==> src/rtl/tmp_display_ctrl_if.sv <==
// Sample handshake between the sensor reader (master) and the display controller (slave).
interface tmp_display_ctrl_if #(
  parameter int TEMP_W = 13
);
  logic              temp_valid;
  logic [TEMP_W-1:0] temp_raw;
  logic              ready;

  modport master (output temp_valid, output temp_raw, input ready);
  modport slave  (input temp_valid, input temp_raw, output ready);
endinterface

==> src/rtl/tmp_display_ctrl.sv <==
// Temperature display controller: signed fixed-point sample -> sign + 3 BCD digits via
// iterative double-dabble, then colour band selection, per-channel fade and RGB PWM.
module tmp_display_ctrl #(
  parameter int TEMP_W    = 13,
  parameter int FRAC_BITS = 4,
  parameter int PWM_MAX   = 510,
  parameter int FADE_DIV  = 1000
) (
  input  logic                clk,
  input  logic                rst_n,
  tmp_display_ctrl_if.slave   s_if,
  output logic                disp_valid,
  output logic                temp_neg,
  output logic [3:0]          temp_h,
  output logic [3:0]          temp_t,
  output logic [3:0]          temp_u,
  output logic [2:0]          led,
  output logic                dbg_state,
  output logic [23:0]         dbg_target,
  output logic [23:0]         dbg_level
);
  localparam int MAG_W    = TEMP_W - FRAC_BITS;
  localparam int CNT_W    = $clog2(MAG_W + 1);
  localparam int SR_W     = 16 + MAG_W;
  localparam int PWM_W    = $clog2(PWM_MAX + 1);
  localparam int DIV_W    = (FADE_DIV > 1) ? $clog2(FADE_DIV) : 1;
  localparam int DIV_LAST = (FADE_DIV > 0) ? FADE_DIV - 1 : 0;

  typedef enum logic {S_IDLE, S_CONVERT} state_t;

  state_t            state_q, state_d;
  logic [CNT_W-1:0]  iter_q, iter_d;
  logic [SR_W-1:0]   sr_q, sr_d, sr_adj;
  logic [MAG_W-1:0]  mag_q, mag_d, mag_in;
  logic              neg_q, neg_d;
  logic              disp_valid_q, disp_valid_d;
  logic              temp_neg_q, temp_neg_d;
  logic [11:0]       digits_q, digits_d;
  logic [23:0]       target_q, target_d;
  logic [23:0]       level_q, level_d;
  logic [PWM_W-1:0]  pwm_q, pwm_d;
  logic [DIV_W-1:0]  div_q, div_d;
  logic [2:0]        led_q, led_d;
  logic [TEMP_W-1:0] abs_raw;
  logic              tick;

  // Handshake: ready is high exactly in IDLE; a sample transfers on a clock edge where
  // temp_valid && ready. temp_valid while ready is low is dropped, never queued.
  assign s_if.ready = (state_q == S_IDLE);

  assign abs_raw = s_if.temp_raw[TEMP_W-1] ? (TEMP_W'(0) - s_if.temp_raw) : s_if.temp_raw;
  assign mag_in  = MAG_W'(abs_raw >> FRAC_BITS);

  function automatic logic [23:0] band(input logic n, input logic [MAG_W-1:0] m);
    logic [15:0] me;
    me = 16'(m);
    if (n || me <= 16'd10)  return 24'h180DF3;
    else if (me <= 16'd15)  return 24'h15D7EB;
    else if (me <= 16'd20)  return 24'h22DE6E;
    else if (me <= 16'd25)  return 24'h43C739;
    else if (me <= 16'd30)  return 24'hF2C10E;
    else if (me <= 16'd38)  return 24'hE4471C;
    else                    return 24'hFF0000;
  endfunction

  // Add-3 correction on every BCD nibble before the shift.
  always_comb begin
    sr_adj = sr_q;
    for (int i = 0; i < 4; i++) begin
      if (sr_adj[MAG_W + 4*i +: 4] >= 4'd5)
        sr_adj[MAG_W + 4*i +: 4] = sr_adj[MAG_W + 4*i +: 4] + 4'd3;
    end
  end

  always_comb begin
    state_d      = state_q;
    iter_d       = iter_q;
    sr_d         = sr_q;
    mag_d        = mag_q;
    neg_d        = neg_q;
    disp_valid_d = 1'b0;
    temp_neg_d   = temp_neg_q;
    digits_d     = digits_q;
    target_d     = target_q;
    unique case (state_q)
      S_IDLE: begin
        if (s_if.temp_valid) begin
          neg_d   = s_if.temp_raw[TEMP_W-1];
          mag_d   = mag_in;
          sr_d    = {16'd0, mag_in};
          iter_d  = '0;
          state_d = S_CONVERT;
        end
      end
      S_CONVERT: begin
        if (iter_q != CNT_W'(MAG_W)) begin
          sr_d   = sr_adj << 1;
          iter_d = iter_q + CNT_W'(1);
        end else begin
          // A non-zero thousands nibble means the magnitude exceeded 999.
          digits_d     = (sr_q[SR_W-1 -: 4] != 4'd0) ? 12'h999 : sr_q[MAG_W +: 12];
          temp_neg_d   = neg_q;
          target_d     = band(neg_q, mag_q);
          disp_valid_d = 1'b1;
          state_d      = S_IDLE;
        end
      end
      default: state_d = S_IDLE;
    endcase
  end

  always_comb begin
    tick  = (div_q == DIV_W'(DIV_LAST));
    div_d = tick ? '0 : div_q + DIV_W'(1);
    pwm_d = (pwm_q == PWM_W'(PWM_MAX)) ? '0 : pwm_q + PWM_W'(1);
    level_d = level_q;
    if (FADE_DIV == 0) begin
      level_d = target_q;
    end else if (tick) begin
      for (int i = 0; i < 3; i++) begin
        if (level_q[8*i +: 8] < target_q[8*i +: 8])
          level_d[8*i +: 8] = level_q[8*i +: 8] + 8'd1;
        else if (level_q[8*i +: 8] > target_q[8*i +: 8])
          level_d[8*i +: 8] = level_q[8*i +: 8] - 8'd1;
      end
    end
    led_d = 3'b000;
    for (int i = 0; i < 3; i++)
      led_d[i] = (pwm_q < PWM_W'(level_q[8*i +: 8]));
  end

  always_ff @(posedge clk or negedge rst_n) begin
    if (!rst_n) begin
      state_q      <= S_IDLE;
      iter_q       <= '0;
      sr_q         <= '0;
      mag_q        <= '0;
      neg_q        <= 1'b0;
      disp_valid_q <= 1'b0;
      temp_neg_q   <= 1'b0;
      digits_q     <= '0;
      target_q     <= '0;
      level_q      <= '0;
      pwm_q        <= '0;
      div_q        <= '0;
      led_q        <= 3'b000;
    end else begin
      state_q      <= state_d;
      iter_q       <= iter_d;
      sr_q         <= sr_d;
      mag_q        <= mag_d;
      neg_q        <= neg_d;
      disp_valid_q <= disp_valid_d;
      temp_neg_q   <= temp_neg_d;
      digits_q     <= digits_d;
      target_q     <= target_d;
      level_q      <= level_d;
      pwm_q        <= pwm_d;
      div_q        <= div_d;
      led_q        <= led_d;
    end
  end

  assign disp_valid = disp_valid_q;
  assign temp_neg   = temp_neg_q;
  assign temp_h     = digits_q[11:8];
  assign temp_t     = digits_q[7:4];
  assign temp_u     = digits_q[3:0];
  assign led        = led_q;
  assign dbg_state  = (state_q == S_CONVERT);
  assign dbg_target = target_q;
  assign dbg_level  = level_q;
endmodule

==> src/flat_wrapper.sv <==
// flat-port wrapper written by rule: the top's interface ports become plain ports
module tmp_display_ctrl_flat 
#(
  parameter int TEMP_W    = 13,
  parameter int FRAC_BITS = 4,
  parameter int PWM_MAX   = 510,
  parameter int FADE_DIV  = 1000
)
  (clk, rst_n, disp_valid, temp_neg, temp_h, temp_t, temp_u, led, dbg_state, dbg_target, dbg_level, s_if_temp_valid, s_if_temp_raw, s_if_ready);
  tmp_display_ctrl_if #(.TEMP_W(TEMP_W)) s_if_i ();
  input  logic clk;
  input  logic rst_n;
  output logic disp_valid;
  output logic temp_neg;
  output logic [3:0] temp_h;
  output logic [3:0] temp_t;
  output logic [3:0] temp_u;
  output logic [2:0] led;
  output logic dbg_state;
  output logic [23:0] dbg_target;
  output logic [23:0] dbg_level;
  input wire logic [$bits(s_if_i.temp_valid)-1:0] s_if_temp_valid;
  input wire logic [$bits(s_if_i.temp_raw)-1:0] s_if_temp_raw;
  output wire logic [$bits(s_if_i.ready)-1:0] s_if_ready;
  assign s_if_i.temp_valid = s_if_temp_valid;
  assign s_if_i.temp_raw = s_if_temp_raw;
  assign s_if_ready = s_if_i.ready;
  tmp_display_ctrl #(.TEMP_W(TEMP_W), .FRAC_BITS(FRAC_BITS), .PWM_MAX(PWM_MAX), .FADE_DIV(FADE_DIV)) u_core (.clk(clk), .rst_n(rst_n), .s_if(s_if_i), .disp_valid(disp_valid), .temp_neg(temp_neg), .temp_h(temp_h), .temp_t(temp_t), .temp_u(temp_u), .led(led), .dbg_state(dbg_state), .dbg_target(dbg_target), .dbg_level(dbg_level));
endmodule
==> config.mk <==
export PLATFORM = ihp-sg13g2
export DESIGN_NAME = tmp_display_ctrl_flat
export DESIGN_NICKNAME = d
export VERILOG_FILES = /design/src/rtl/tmp_display_ctrl_if.sv /design/src/rtl/tmp_display_ctrl.sv /design/src/flat_wrapper.sv
export SDC_FILE = /design/constraint.sdc
export NUM_CORES = 1
export LEC_CHECK = 0
export ABC_AREA = 1
export BUFFER_PORTS_ARGS = -buffer_cell sg13g2_buf_2
export CAP_MARGIN = 20
export CELL_PAD_IN_SITES_DETAIL_PLACEMENT = 1
export CELL_PAD_IN_SITES_GLOBAL_PLACEMENT = 1
export CORE_MARGIN = 22
export CORE_UTILIZATION = 46
export CTS_CLUSTER_DIAMETER = 200
export CTS_CLUSTER_SIZE = 4
export DETAILED_ROUTE_END_ITERATION = 12
export PLACE_DENSITY_LB_ADDON = 0.1
export SYNTH_ARGS = -nofsm -noshare
export SYNTH_HDL_FRONTEND = slang
export SYNTH_SLANG_ARGS = --single-unit
==> constraint.sdc <==
create_clock -name clk -period 1.9 [get_ports clk]
set_input_delay 0.285 -clock clk [delete_from_list [all_inputs] [get_ports clk]]
set_output_delay 0.285 -clock clk [all_outputs]
set_load 0.005 [all_outputs]
==> impl_results.md, run 1 <==
- TritonCTS Buffers: 49
- Most frequent cells in the layout: nand2_1, inv_1, dfrbpq_1, nor2_1, buf_2
- Die X: 211 um
- #FFs+latches synth: 122
- Violated checks: max-fanout violations
- NumNets Final: 1097
- Core Region: 0.0270 sq mm
- PD cells: 691 mW/mm^2
- Dpl cell area: 0.0136 sq mm
- Final Max Slew Viols: 0
- Routed wl Metal4: 497 um
- Area grow syn2layout: 18.5%
- Reg-to-Reg Start: u_core.dbg_level[23]
- CTS tree: built
- Status: complete, but fails checks
- Seq/Total Area, Yosys: 0.468
- Syn nets: 938
- Synth area leaders: dfrbpq_1, nand2_1, inv_1
- PortBufs: 81
- Vias per cell: 5.94
- DRC viols: 0
- DRT Wirelength: 28600 um
- CP Capture Type: flip-flop
- Vias in the first global route: 6770
- Latest clock arrival within the worst-skew pair: 0.37 ns
- LEAKAGE: 728 nW
- Initial Utilization: 0.473
- Metal3 wire len: 11800 um
- Hold Path Class: primary input to asynchronous set/reset pin
- Final period util: 0.923
- Wirelength per Cell: 26.3 um
- CP Max Fanout: 8
- Ant. Diodes: 0
- Sink Count: 122
- Antenna Violating Nets Remaining: 0
- Clock Tree Buf Depth: 3
- VDD IR-drop max: 7.35 mV
- Initial antenna violation count: 0
- Num ports: 83
- R2R setup slack: 0.15 ns
- Worst Path Required: 2.15 ns
- Critical path class: flip-flop to flip-flop
- Final hold viol count: 0
- Critical Path Source Type: flip-flop
- Fillers: 1886
- Pins over their fanout limit: 1
- Largest net degree at the start of global routing: 17
- Final Wtd Congestion: 0.521
- Slew @ Worst Pin: 0.442 ns
- Die span in y: 211 um
- Tap Count: 0
- Tot GR Track Use: 0.0870
- Detailed placement HPWL: 22100 um
- Final Critical Period: 1.75 ns
- # setup viols final: 0
- H-tree depth: 5
- Commonest non-fill, non-tap cell in the layout: nand2_1
- Power Total: 10.4 mW
- Initial detailed-routing violation count: 326
- Rel. slew slack: 0.824
- Max Freq: 570 MHz
- Clock Skew: 0.00688 ns
- Cell Rows: 43
- Syn Inst Count: 922
- Setup crit start: u_core.dbg_level[23]
- Area share of the leading cell type in the synthesized netlist: 0.468
- Root Buffer: buf_8
- WP data arrival: 2.01 ns
- Layout cell share with drive strength beyond 1: 0.163
- Die area: 0.0443 sq mm
- Finished Core Util: 0.560
- Max-cap violation count: 0
- Reg clk slew, reported paths: 0.03 ns
- Vias: 6449
- Synth Cell Area: 0.0128 sq mm
- Grt ovf: 0
- First-pass GRT wire length: 45000 um
- Synth area leader: dfrbpq_1
- Design Area, Final: 0.0151 sq mm
- Top_reg_cell synth: dfrbpq_1
- Router iterations before antenna repair: 4
- WL Metal2: 16200 um
- Hold buffers post-CTS: 0
- Post-synth cell types: 34
- YS warnings: 1
- Syn avg cell area: 13.8 sq um
sequential cells by signal, summed over array words and instances, names as in the netlist, 4 cells and up:
register,cells
u_core.dbg_target,22
u_core.div_q,10
u_core.sr_q,25
u_core.mag_q,9
u_core.iter_q,4
u_core.dbg_level,24
u_core.pwm_q,9
u_core.digits_q,12
synthesized netlist by cell type, drive strengths merged (11+ instances only):
| cell | count |
|---|---|
| xnor2 | 32 |
| a21oi | 58 |
| buf | 32 |
| o21ai | 81 |
| inv | 154 |
| nand2 | 173 |
| a22oi | 36 |
| dfrbpq | 122 |
| nor3 | 18 |
| nor2b | 11 |
| nand3 | 45 |
| nand2b | 15 |
| nor2 | 106 |
critical path, stage by stage (launching register included):
cell and delay [ns]:
dfrbpq_1 0.24, inv_1 0.08, nand2_1 0.08, nand3_1 0.13, nor3_1 0.20, a21oi_2 0.10
nand2_2 0.07, buf_1 0.18, inv_1 0.08, nor2_1 0.06, inv_1 0.05, nand2_1 0.06
nand3_1 0.10, a21oi_1 0.09, nand3b_1 0.08, nand2_1 0.05
area by class of cell:
cell class	count	area (sq um)	area share
sequential	122	5980	0.395
multi-input combinational	613	5560	0.367
clock buffer	49	1500	0.0994
timing repair buffer	140	1180	0.0777
inverter	154	869	0.0575
clock inverter	6	32.7	0.00216
tie	1	7.26	0.000480
metrics by stage:
step | std cells | TNS [ns] | hold slack [ns] | worst slack (ns)
after floorplan | 922 | 0 | 0.244 | 0.411
after global placement | 1026 | 0 | 0.260 | 0.213
after detailed placement | 1026 | 0 | 0.260 | 0.169
after CTS | 1081 | 0 | 0.133 | 0.129
after global routing | 1085 | -0.0369 | 0.140 | -0.0229
final | 1085 | 0 | 0.158 | 0.146
cell families (layout without fill, tap and decap cells):
family / Yosys count / in the layout / synth area share
and+or+nand+nor: 387 / 387 / 0.246
buffers and inverters: 186 / 349 / 0.0961
AOI/OAI and AO/OA: 185 / 185 / 0.141
DFF: 122 / 122 / 0.468
xor gates and xnor gates: 38 / 38 / 0.0432
muxes: 3 / 3 / 0.00427
other: 1 / 1 / 0.000569
layer usage:
| metal | up-vias | GRT usage | part of all wire |
|---|---|---|---|
| Metal5 | - | 0 | 0 |
| Metal4 | 0 | 0.00110 | 0.017 |
| Metal3 | 80 | 0.131 | 0.41 |
| Metal2 | 2971 | 0.227 | 0.57 |
| Metal1 | 3398 | - | - |
path summary, 6_finish.rpt:
| path | depth (start not counted) | to |
|---|---|---|
| worst max-delay path | 15 | u_core.dbg_level[22] |
| worst min-delay path | 1 | u_core.digits_q[1] |
| worst max register to register | 15 | u_core.dbg_level[22] |
| worst min register to register | 1 | u_core.div_q[0] |
| max in group asynchronous | 4 | u_core.dbg_level[8] |
| min in group clk | 4 | u_core.mag_q[8] |
power by group:
group	internal, mW	total (mW)	switching [mW]
logic	0.839	2.16	1.32
registers	4.44	4.78	0.340
clock network	2.50	3.51	1.01
total	7.78	10.4	2.67
timing repair:
action | 4_1_cts | 5_1_grt
gates resized for setup | 0 | 3
setup buffers | 0 | 4
endpoints found under the setup margin | 0 | 5
Power figures use the tool's default switching activity.
==> inputs of run 2 (changes only) <==
--- a/config.mk
+++ b/config.mk
@@ -5,13 +5,12 @@
 export SDC_FILE = /design/constraint.sdc
 export NUM_CORES = 1
 export LEC_CHECK = 0
-export ABC_AREA = 1
 export BUFFER_PORTS_ARGS = -buffer_cell sg13g2_buf_2
 export CAP_MARGIN = 20
 export CELL_PAD_IN_SITES_DETAIL_PLACEMENT = 1
 export CELL_PAD_IN_SITES_GLOBAL_PLACEMENT = 1
 export CORE_MARGIN = 22
-export CORE_UTILIZATION = 46
+export CORE_UTILIZATION = 47
 export CTS_CLUSTER_DIAMETER = 200
 export CTS_CLUSTER_SIZE = 4
 export DETAILED_ROUTE_END_ITERATION = 12
==> run 2 against run 1 <==
Compared with the run above:
- the run still ends with max-fanout violations unresolved
- register-to-register slack better by 0.19 ns
- critical endpoint is now u_core.dbg_level[13]
- clock-buffer cell count unchanged
- worst setup slack improved by 0.19 ns
- synthesized cell count fell by 11%
- clock power about the same
- sequential share of layout area rose by 0.45 points
- combinational power shrank 10%
- area after synthesis rose by 0.54%
==> impl_results.md, run 2 <==
- Seq/Total Area, Yosys: 0.466 (-0.00252)
- Fillers: 1784 (-5.4%)
- Die X: 209 um (-0.63%)
- Most common cell in the synthesized netlist: dfrbpq_1
- Setup bufs post-CTS: 0 (unchanged)
- #FFs+latches synth: 122 (unchanged)
- Detailed placement HPWL: 21900 um (-1.0%)
- Syn Inst Count: 825 (-11%)
- Max-cap violation count: 0 (unchanged)
- Clock Skew: 0.00662 ns (-0.000260 ns)
- Final Wtd Congestion: 0.507 (-2.8%)
- Router iterations before antenna repair: 5 (+1)
- Most flop-heavy register: u_core.sr_q
- NumNets Final: 975 (-11%)
- Worst Hold Launch: s_if_temp_valid
- Max reg flops: 25 (unchanged)
- Syn nets: 841 (-10%)
- LEAKAGE: 746 nW (+2.5%)
- Hold Path Class: primary input to flip-flop
- Post-CTS sizing: 0 (unchanged)
- Initial antenna violation count: 0 (unchanged)
- Post-synth top cells: dfrbpq_1, o21ai_1, nand2_1, nor2_1, inv_1
- CP Max Fanout: 6 (-2)
- # setup viols final: 0 (unchanged)
- Sink Count: 122 (unchanged)
- Core Region: 0.0268 sq mm (-0.58%)
- Area grow syn2layout: 16.5%
- Die span in y: 209 um (-0.63%)
- Unrepaired setup endpoints after global routing: no
- H-tree depth: 5 (unchanged)
- Setup crit start: u_core.dbg_target[14]
- Synth area leader: dfrbpq_1
- Most frequent cells in the layout: dfrbpq_1, buf_2, inv_1, o21ai_1
- Antenna Violating Nets Remaining: 0 (unchanged)
- Latest clock arrival within the worst-skew pair: 0.37 ns (about the same)
- Vias per cell: 6.53 (+9.9%)
- Largest net degree at the start of global routing: 17 (unchanged)
- PD cells: 688 mW/mm^2 (-0.35%)
- Clock Tree Buf Depth: 3 (unchanged)
- Num ports: 83 (unchanged)
- Top_reg_cell synth: dfrbpq_1
- Slew @ Worst Pin: 0.420 ns (-0.0224 ns)
- Critical Path Source Type: flip-flop
- Tot GR Track Use: 0.0869 (-0.000105)
- Cell Rows: 43 (unchanged)
- Vias: 6289 (-2.5%)
- Area share of the leading cell type in the synthesized netlist: 0.466 (-0.00252)
- WP data arrival: 1.81 ns (-0.20 ns)
- Synth Cell Area: 0.0128 sq mm (+0.54%)
- Worst Path Required: 2.15 ns (about the same)
- Commonest non-fill, non-tap cell in the layout: dfrbpq_1
- Final period util: 0.823 (-0.100)
- CP Capture Type: flip-flop
- Reg-to-Reg Start: u_core.dbg_target[14]
- Hold buffers post-CTS: 0 (unchanged)
- Max Freq: 639 MHz (+12%)
- Setup TNS: 0 ns (unchanged)
- Ant. Diodes: 0 (unchanged)
- Power Total: 10.3 mW (-1.5%)
- Pins over their fanout limit: 1 (unchanged)
- Rel. slew slack: 0.832 (+0.00892)
- First-pass GRT wire length: 44600 um (-0.86%)
- YS warnings: 1 (unchanged)
- DRT Wirelength: 28300 um (-0.72%)
- Initial Utilization: 0.478 (+0.00532)
- Tap Count: 0 (unchanged)
- Vias in the first global route: 6463 (-4.5%)
- VDD IR-drop max: 23.7 mV (+220%)
- Layout cell share with drive strength beyond 1: 0.157 (-0.00633)
- Multi-input gate area: 0.00586 sq mm (+5.5%)
- Status: complete, but fails checks
- Final Max Slew Viols: 0 (unchanged)
- TritonCTS Buffers: 49 (unchanged)
- Critical path class: flip-flop to flip-flop
- Register cell area after layout: 0.00598 sq mm (about the same)
- Syn avg cell area: 15.6 sq um (+12%)
- Initial detailed-routing violation count: 399 (+22%)
- PortBufs: 81 (unchanged)
- Final Critical Period: 1.56 ns (-0.190 ns)
- DRC viols: 0 (unchanged)
- Post-synth cell types: 41 (+21%)
- Reg clk slew, reported paths: 0.03 ns (about the same)
- Final hold viol count: 0 (unchanged)
- Violated checks: max-fanout violations
- Die area: 0.0438 sq mm (-1.3%)
- Root Buffer: buf_8
- Wirelength per Cell: 29.4 um (+12%)
- Synth area leaders: dfrbpq_1, o21ai_1, xnor2_1
- Grt ovf: 0 (unchanged)
- CTS tree: built
## run 2: worst paths after layout
path                                        end  slack, ns  cells past startpoint
max                        u_core.dbg_level[13]       0.34                      6
max in group asynchronous  u_core.dbg_level[12]       1.15                      3
max reg2reg                u_core.dbg_level[13]       0.34                      6
min                            u_core.iter_q[0]       0.10                      2
min in group asynchronous  u_core.dbg_target[7]       0.17                      1
min reg2reg                     u_core.div_q[2]       0.28                      1
## run 2: routing by layer
| layer | vias to the layer above | wire length [um] | track usage |
|---|---|---|---|
| Metal3 | 145 | 11100 | 0.121 |
| Metal4 | 0 | 970 | 0.00322 |
| Metal5 | - | 0 | 0 |
| Metal2 | 2971 | 16300 | 0.237 |
| Metal1 | 3173 | - | - |
## run 2: through the flow
step | setup slack, ns | util | hold WS (ns) | instance area [sq um] | instances
2_1_floorplan | 0.586 | - | 0.257 | 12800 | 825
3_3_place_gp | 0.387 | 0.500 | 0.268 | 13400 | 908
3_5_place_dp | 0.359 | 0.500 | 0.277 | 13400 | 908
4_1_cts | 0.310 | 0.557 | 0.0801 | 14900 | 963
5_1_grt | 0.186 | 0.557 | 0.0944 | 14900 | 963
6_report | 0.336 | 0.557 | 0.103 | 14900 | 963
## run 2: report_power, final
group          total, mW  internal [mW]  switching, mW
Combinational       1.94          0.860           1.08
Sequential          4.83           4.39          0.441
Clock               3.51           2.50           1.01
Total               10.3           7.75           2.54
## run 2: area by class of cell
cell class,instances,area share
clock inverters,6,0.00219
flip-flops and latches,122,0.400
repair buffers,141,0.0785
multi-input cells,573,0.392
clock buffers,49,0.101
tie cells,1,0.000486
inverters,71,0.0260
## run 2: critical path, cell delays in order (launching register included)
cell	delay [ns]
dfrbpq_1	0.30
inv_1	0.17
a221oi_1	0.31
o21ai_1	0.19
nor4_2	0.24
mux2_1	0.15
xnor2_1	0.08
## run 2: cell families (layout without fill, tap and decap cells)
group | after synthesis | after routing | share of synthesized area
AND/OR/NAND/NOR | 315 | 315 | 0.221
buffers and inverters | 129 | 267 | 0.0766
other | 1 | 1 | 0.000566
multiplexers | 14 | 14 | 0.0198
XOR/XNOR | 66 | 66 | 0.0747
flip-flops | 122 | 122 | 0.466
AO/OA/AOI/OAI | 178 | 178 | 0.141
==> inputs of run 3 (changes only) <==
--- a/config.mk
+++ b/config.mk
@@ -5,12 +5,13 @@
 export SDC_FILE = /design/constraint.sdc
 export NUM_CORES = 1
 export LEC_CHECK = 0
+export ABC_AREA = 1
 export BUFFER_PORTS_ARGS = -buffer_cell sg13g2_buf_2
 export CAP_MARGIN = 20
 export CELL_PAD_IN_SITES_DETAIL_PLACEMENT = 1
 export CELL_PAD_IN_SITES_GLOBAL_PLACEMENT = 1
 export CORE_MARGIN = 22
-export CORE_UTILIZATION = 47
+export CORE_UTILIZATION = 46
 export CTS_CLUSTER_DIAMETER = 200
 export CTS_CLUSTER_SIZE = 4
 export DETAILED_ROUTE_END_ITERATION = 12
==> constraint.sdc (replaced) <==
create_clock -name clk -period 1.6 [get_ports clk]
set_input_delay 0.24 -clock clk [delete_from_list [all_inputs] [get_ports clk]]
set_output_delay 0.24 -clock clk [all_outputs]
set_load 0.005 [all_outputs]
==> run 3 against run 2 <==
Compared with the run above:
- sequential power is 18% higher
- sequential share of layout area is 2.2 points lower
- largest cell class unchanged
- the run ends with max-fanout violations, negative setup slack unresolved
- global-route usage is 0.16 points higher
- worst hold slack better by 0.013 ns
- clock-buffer cell count stayed put
- fmax is 6.7% lower
- final area is 6.5% higher
- critical path depth is 13 higher
- non-clock buffer count is 78 higher
==> impl_results.md, run 3 (synthesis results as in run 1) <==
- WL Metal2: 16800 um (+3.1%)
- Final Critical Period: 1.68 ns (+0.113 ns)
- Final period util: 1.05 (+0.225)
- DRC viols: 0 (unchanged)
- VDD IR-drop max: 12.6 mV (-47%)
- CTS tree: built
- Multi-input gate area: 0.00570 sq mm (-2.8%)
- NumNets Final: 1176 (+21%)
- Core Region: 0.0270 sq mm (+0.58%)
- LEAKAGE: 676 nW (-9.3%)
- Vias in the first global route: 7067 (+9.3%)
- PnR worst setup slack: -0.0769 ns (-0.413 ns)
- Max reg flops: 25 (unchanged)
- Die area: 0.0443 sq mm (+1.3%)
- Hold path depth: 3 (+1)
- WHS Endpoint: u_core.neg_q
- Die X: 211 um (+0.64%)
- Tot GR Track Use: 0.0885 (+0.00157)
- Num ports: 83 (unchanged)
- Max-cap violation count: 0 (unchanged)
- Layout cell share with drive strength beyond 1: 0.213 (+0.0563)
- Vias: 6757 (+7.4%)
- Max Freq: 596 MHz (-6.7%)
- Power Total: 12.6 mW (+23%)
- Final hold viol count: 0 (unchanged)
- Grt ovf: 0 (unchanged)
- DRT Wirelength: 29900 um (+5.4%)
- Fillers: 1885 (+5.7%)
- Max incr delay on CP: 0.20 ns (-0.11 ns)
- Violated checks: max-fanout violations, negative setup slack
- PD cells: 795 mW/mm^2 (+15%)
- Slew @ Worst Pin: 0.411 ns (-0.00946 ns)
- Cell Rows: 43 (unchanged)
- Setup TNS: -0.148 ns (-0.148 ns)
- # setup viols final: 6 (+6)
- Latest clock arrival within the worst-skew pair: 0.37 ns (about the same)
- Area grow syn2layout: 24.7%
- Wirelength per Cell: 25.7 um (-13%)
- Worst r2r path cells: 19 (+13)
- CP Max Fanout: 5 (-1)
- Initial antenna violation count: 0 (unchanged)
- Router iterations before antenna repair: 4 (-1)
- Critical Path Source Type: flip-flop
- Vias per cell: 5.80 (-11%)
- First-pass GRT wire length: 45800 um (+2.9%)
- Clock Tree Buf Depth: 3 (unchanged)
- Ant. Diodes: 0 (unchanged)
- Clock Skew: 0.00482 ns (-0.00180 ns)
- Worst Hold Launch: s_if_temp_valid
- Commonest non-fill, non-tap cell in the layout: nand2_1
- Final Wtd Congestion: 0.519 (+2.5%)
- TritonCTS Buffers: 49 (unchanged)
- RR Endpoint: u_core.dbg_level[9]
- Cell mode on critical path: buf_1
- Antenna Violating Nets Remaining: 0 (unchanged)
- Final Max Slew Viols: 0 (unchanged)
- H-tree depth: 5 (unchanged)
- Most flop-heavy register: u_core.sr_q
- Slowest-stage cell, CP: dfrbpq_2
- Largest net degree at the start of global routing: 17 (unchanged)
- Root Buffer: buf_8
- Reg-to-Reg Start: u_core.dbg_target[14]
- Routed wl Metal4: 956 um (-1.4%)
- Die span in y: 211 um (+0.64%)
- Most frequent cells in the layout: nand2_1, inv_1, buf_1, dfrbpq_1, nor2_1
- Top Layer Used: Metal4
- Sink Count: 122 (unchanged)
- Reg clk slew, reported paths: 0.02 ns (about the same)
- Hold Path Class: primary input to flip-flop
- Detailed placement HPWL: 22800 um (+4.2%)
- Critical path class: flip-flop to flip-flop
- Critical-path cell list: inv_4, o21ai_1, inv_1, nand2_2, nor2_2, nand2b_2, nand2_2, nor2_2, nor2_2, buf_1, buf_1, buf_1, buf_1, buf_1, buf_1, buf_1, nor2b_1, xnor2_1, a21oi_1
- Register cell area after layout: 0.00601 sq mm (+0.64%)
- Initial Utilization: 0.473 (-0.00532)
- Status: complete, but fails checks
- Initial detailed-routing violation count: 287 (-28%)
- Metal3 wire len: 12100 um (+9.4%)
- PortBufs: 81 (unchanged)
- CP Capture Type: flip-flop
- Worst Path Required: 1.85 ns (-0.30 ns)
- Hold buffers post-CTS: 0 (unchanged)
- Tap Count: 0 (unchanged)
- Pins over their fanout limit: 1 (unchanged)
- Unrepaired setup endpoints after global routing: yes
- Rel. slew slack: 0.836 (+0.00377)
- R2R setup slack: -0.08 ns (-0.41 ns)
- WP data arrival: 1.92 ns (+0.11 ns)
## run 3: cell count changes in the layout (fill, tap and decap cells not counted), sizes merged, moves of 19 or more
cell / change
xor2: -21
inv: +83
nand3: +19
nand2: +101
nor2: +33
buf: +78
## run 3: timing repair
| action | CTS | global route |
|---|---|---|
| endpoints found under the setup margin | 2 | 19 |
| gates resized for setup | 6 | 68 |
| pin swaps | 6 | 38 |
| setup buffers | 5 | 31 |
| gates cloned | 0 | 0 |
## run 3: worst max-delay path by stage
stage                            to                   from  cells after the start
2_1_floorplan  u_core.dbg_level[15]   u_core.dbg_level[14]                     18
3_3_place_gp         u_core.sr_q[7]       s_if_temp_raw[3]                     17
3_5_place_dp         u_core.sr_q[7]       s_if_temp_raw[3]                     17
4_1_cts        u_core.dbg_level[15]  u_core.dbg_target[14]                     18
5_1_grt        u_core.dbg_level[14]  u_core.dbg_target[14]                     18
6_report        u_core.dbg_level[9]  u_core.dbg_target[14]                     19
## run 3: critical path: cells and delay by family (launching register included)
kind            cells  cell delay [ns]
compound gates      2             0.23
buf+inv             9             0.61
flops               1             0.20
simple gates        7             0.43
xor+xnor            1             0.10
## run 3: area by class of cell
class / count / share of cell area
Inverter: 154 / 0.0566
Timing Repair Buffer: 219 / 0.110
Sequential cell: 122 / 0.378
Clock buffer: 49 / 0.0945
Clock inverter: 6 / 0.00205
Tie cell: 1 / 0.000456
Multi-Input combinational cell: 613 / 0.358
## run 3: power by group
| group | switching [mW] | internal, mW |
|---|---|---|
| registers | 0.387 | 5.29 |
| clock network | 1.20 | 2.97 |
| logic | 1.70 | 1.11 |
| total | 3.28 | 9.37 |
## run 3: layer usage
metal   GRT usage  up-vias
Metal1          -     3560
Metal2      0.232     3080
Metal5          0        -
Metal3      0.133      117
Metal4   0.000599        0
## run 3: through the flow
step	utilization	std cells	area, sq um	hold WS (ns)	setup WS (ns)
6_report	0.589	1164	15900	0.116	-0.0769
2_1_floorplan	-	922	12800	0.244	0.111
5_1_grt	0.589	1164	15900	0.109	-0.199
3_5_place_dp	0.515	1074	13900	0.262	-0.0536
3_3_place_gp	0.515	1074	13900	0.261	0.0148
4_1_cts	0.574	1134	15500	0.0945	0.00171
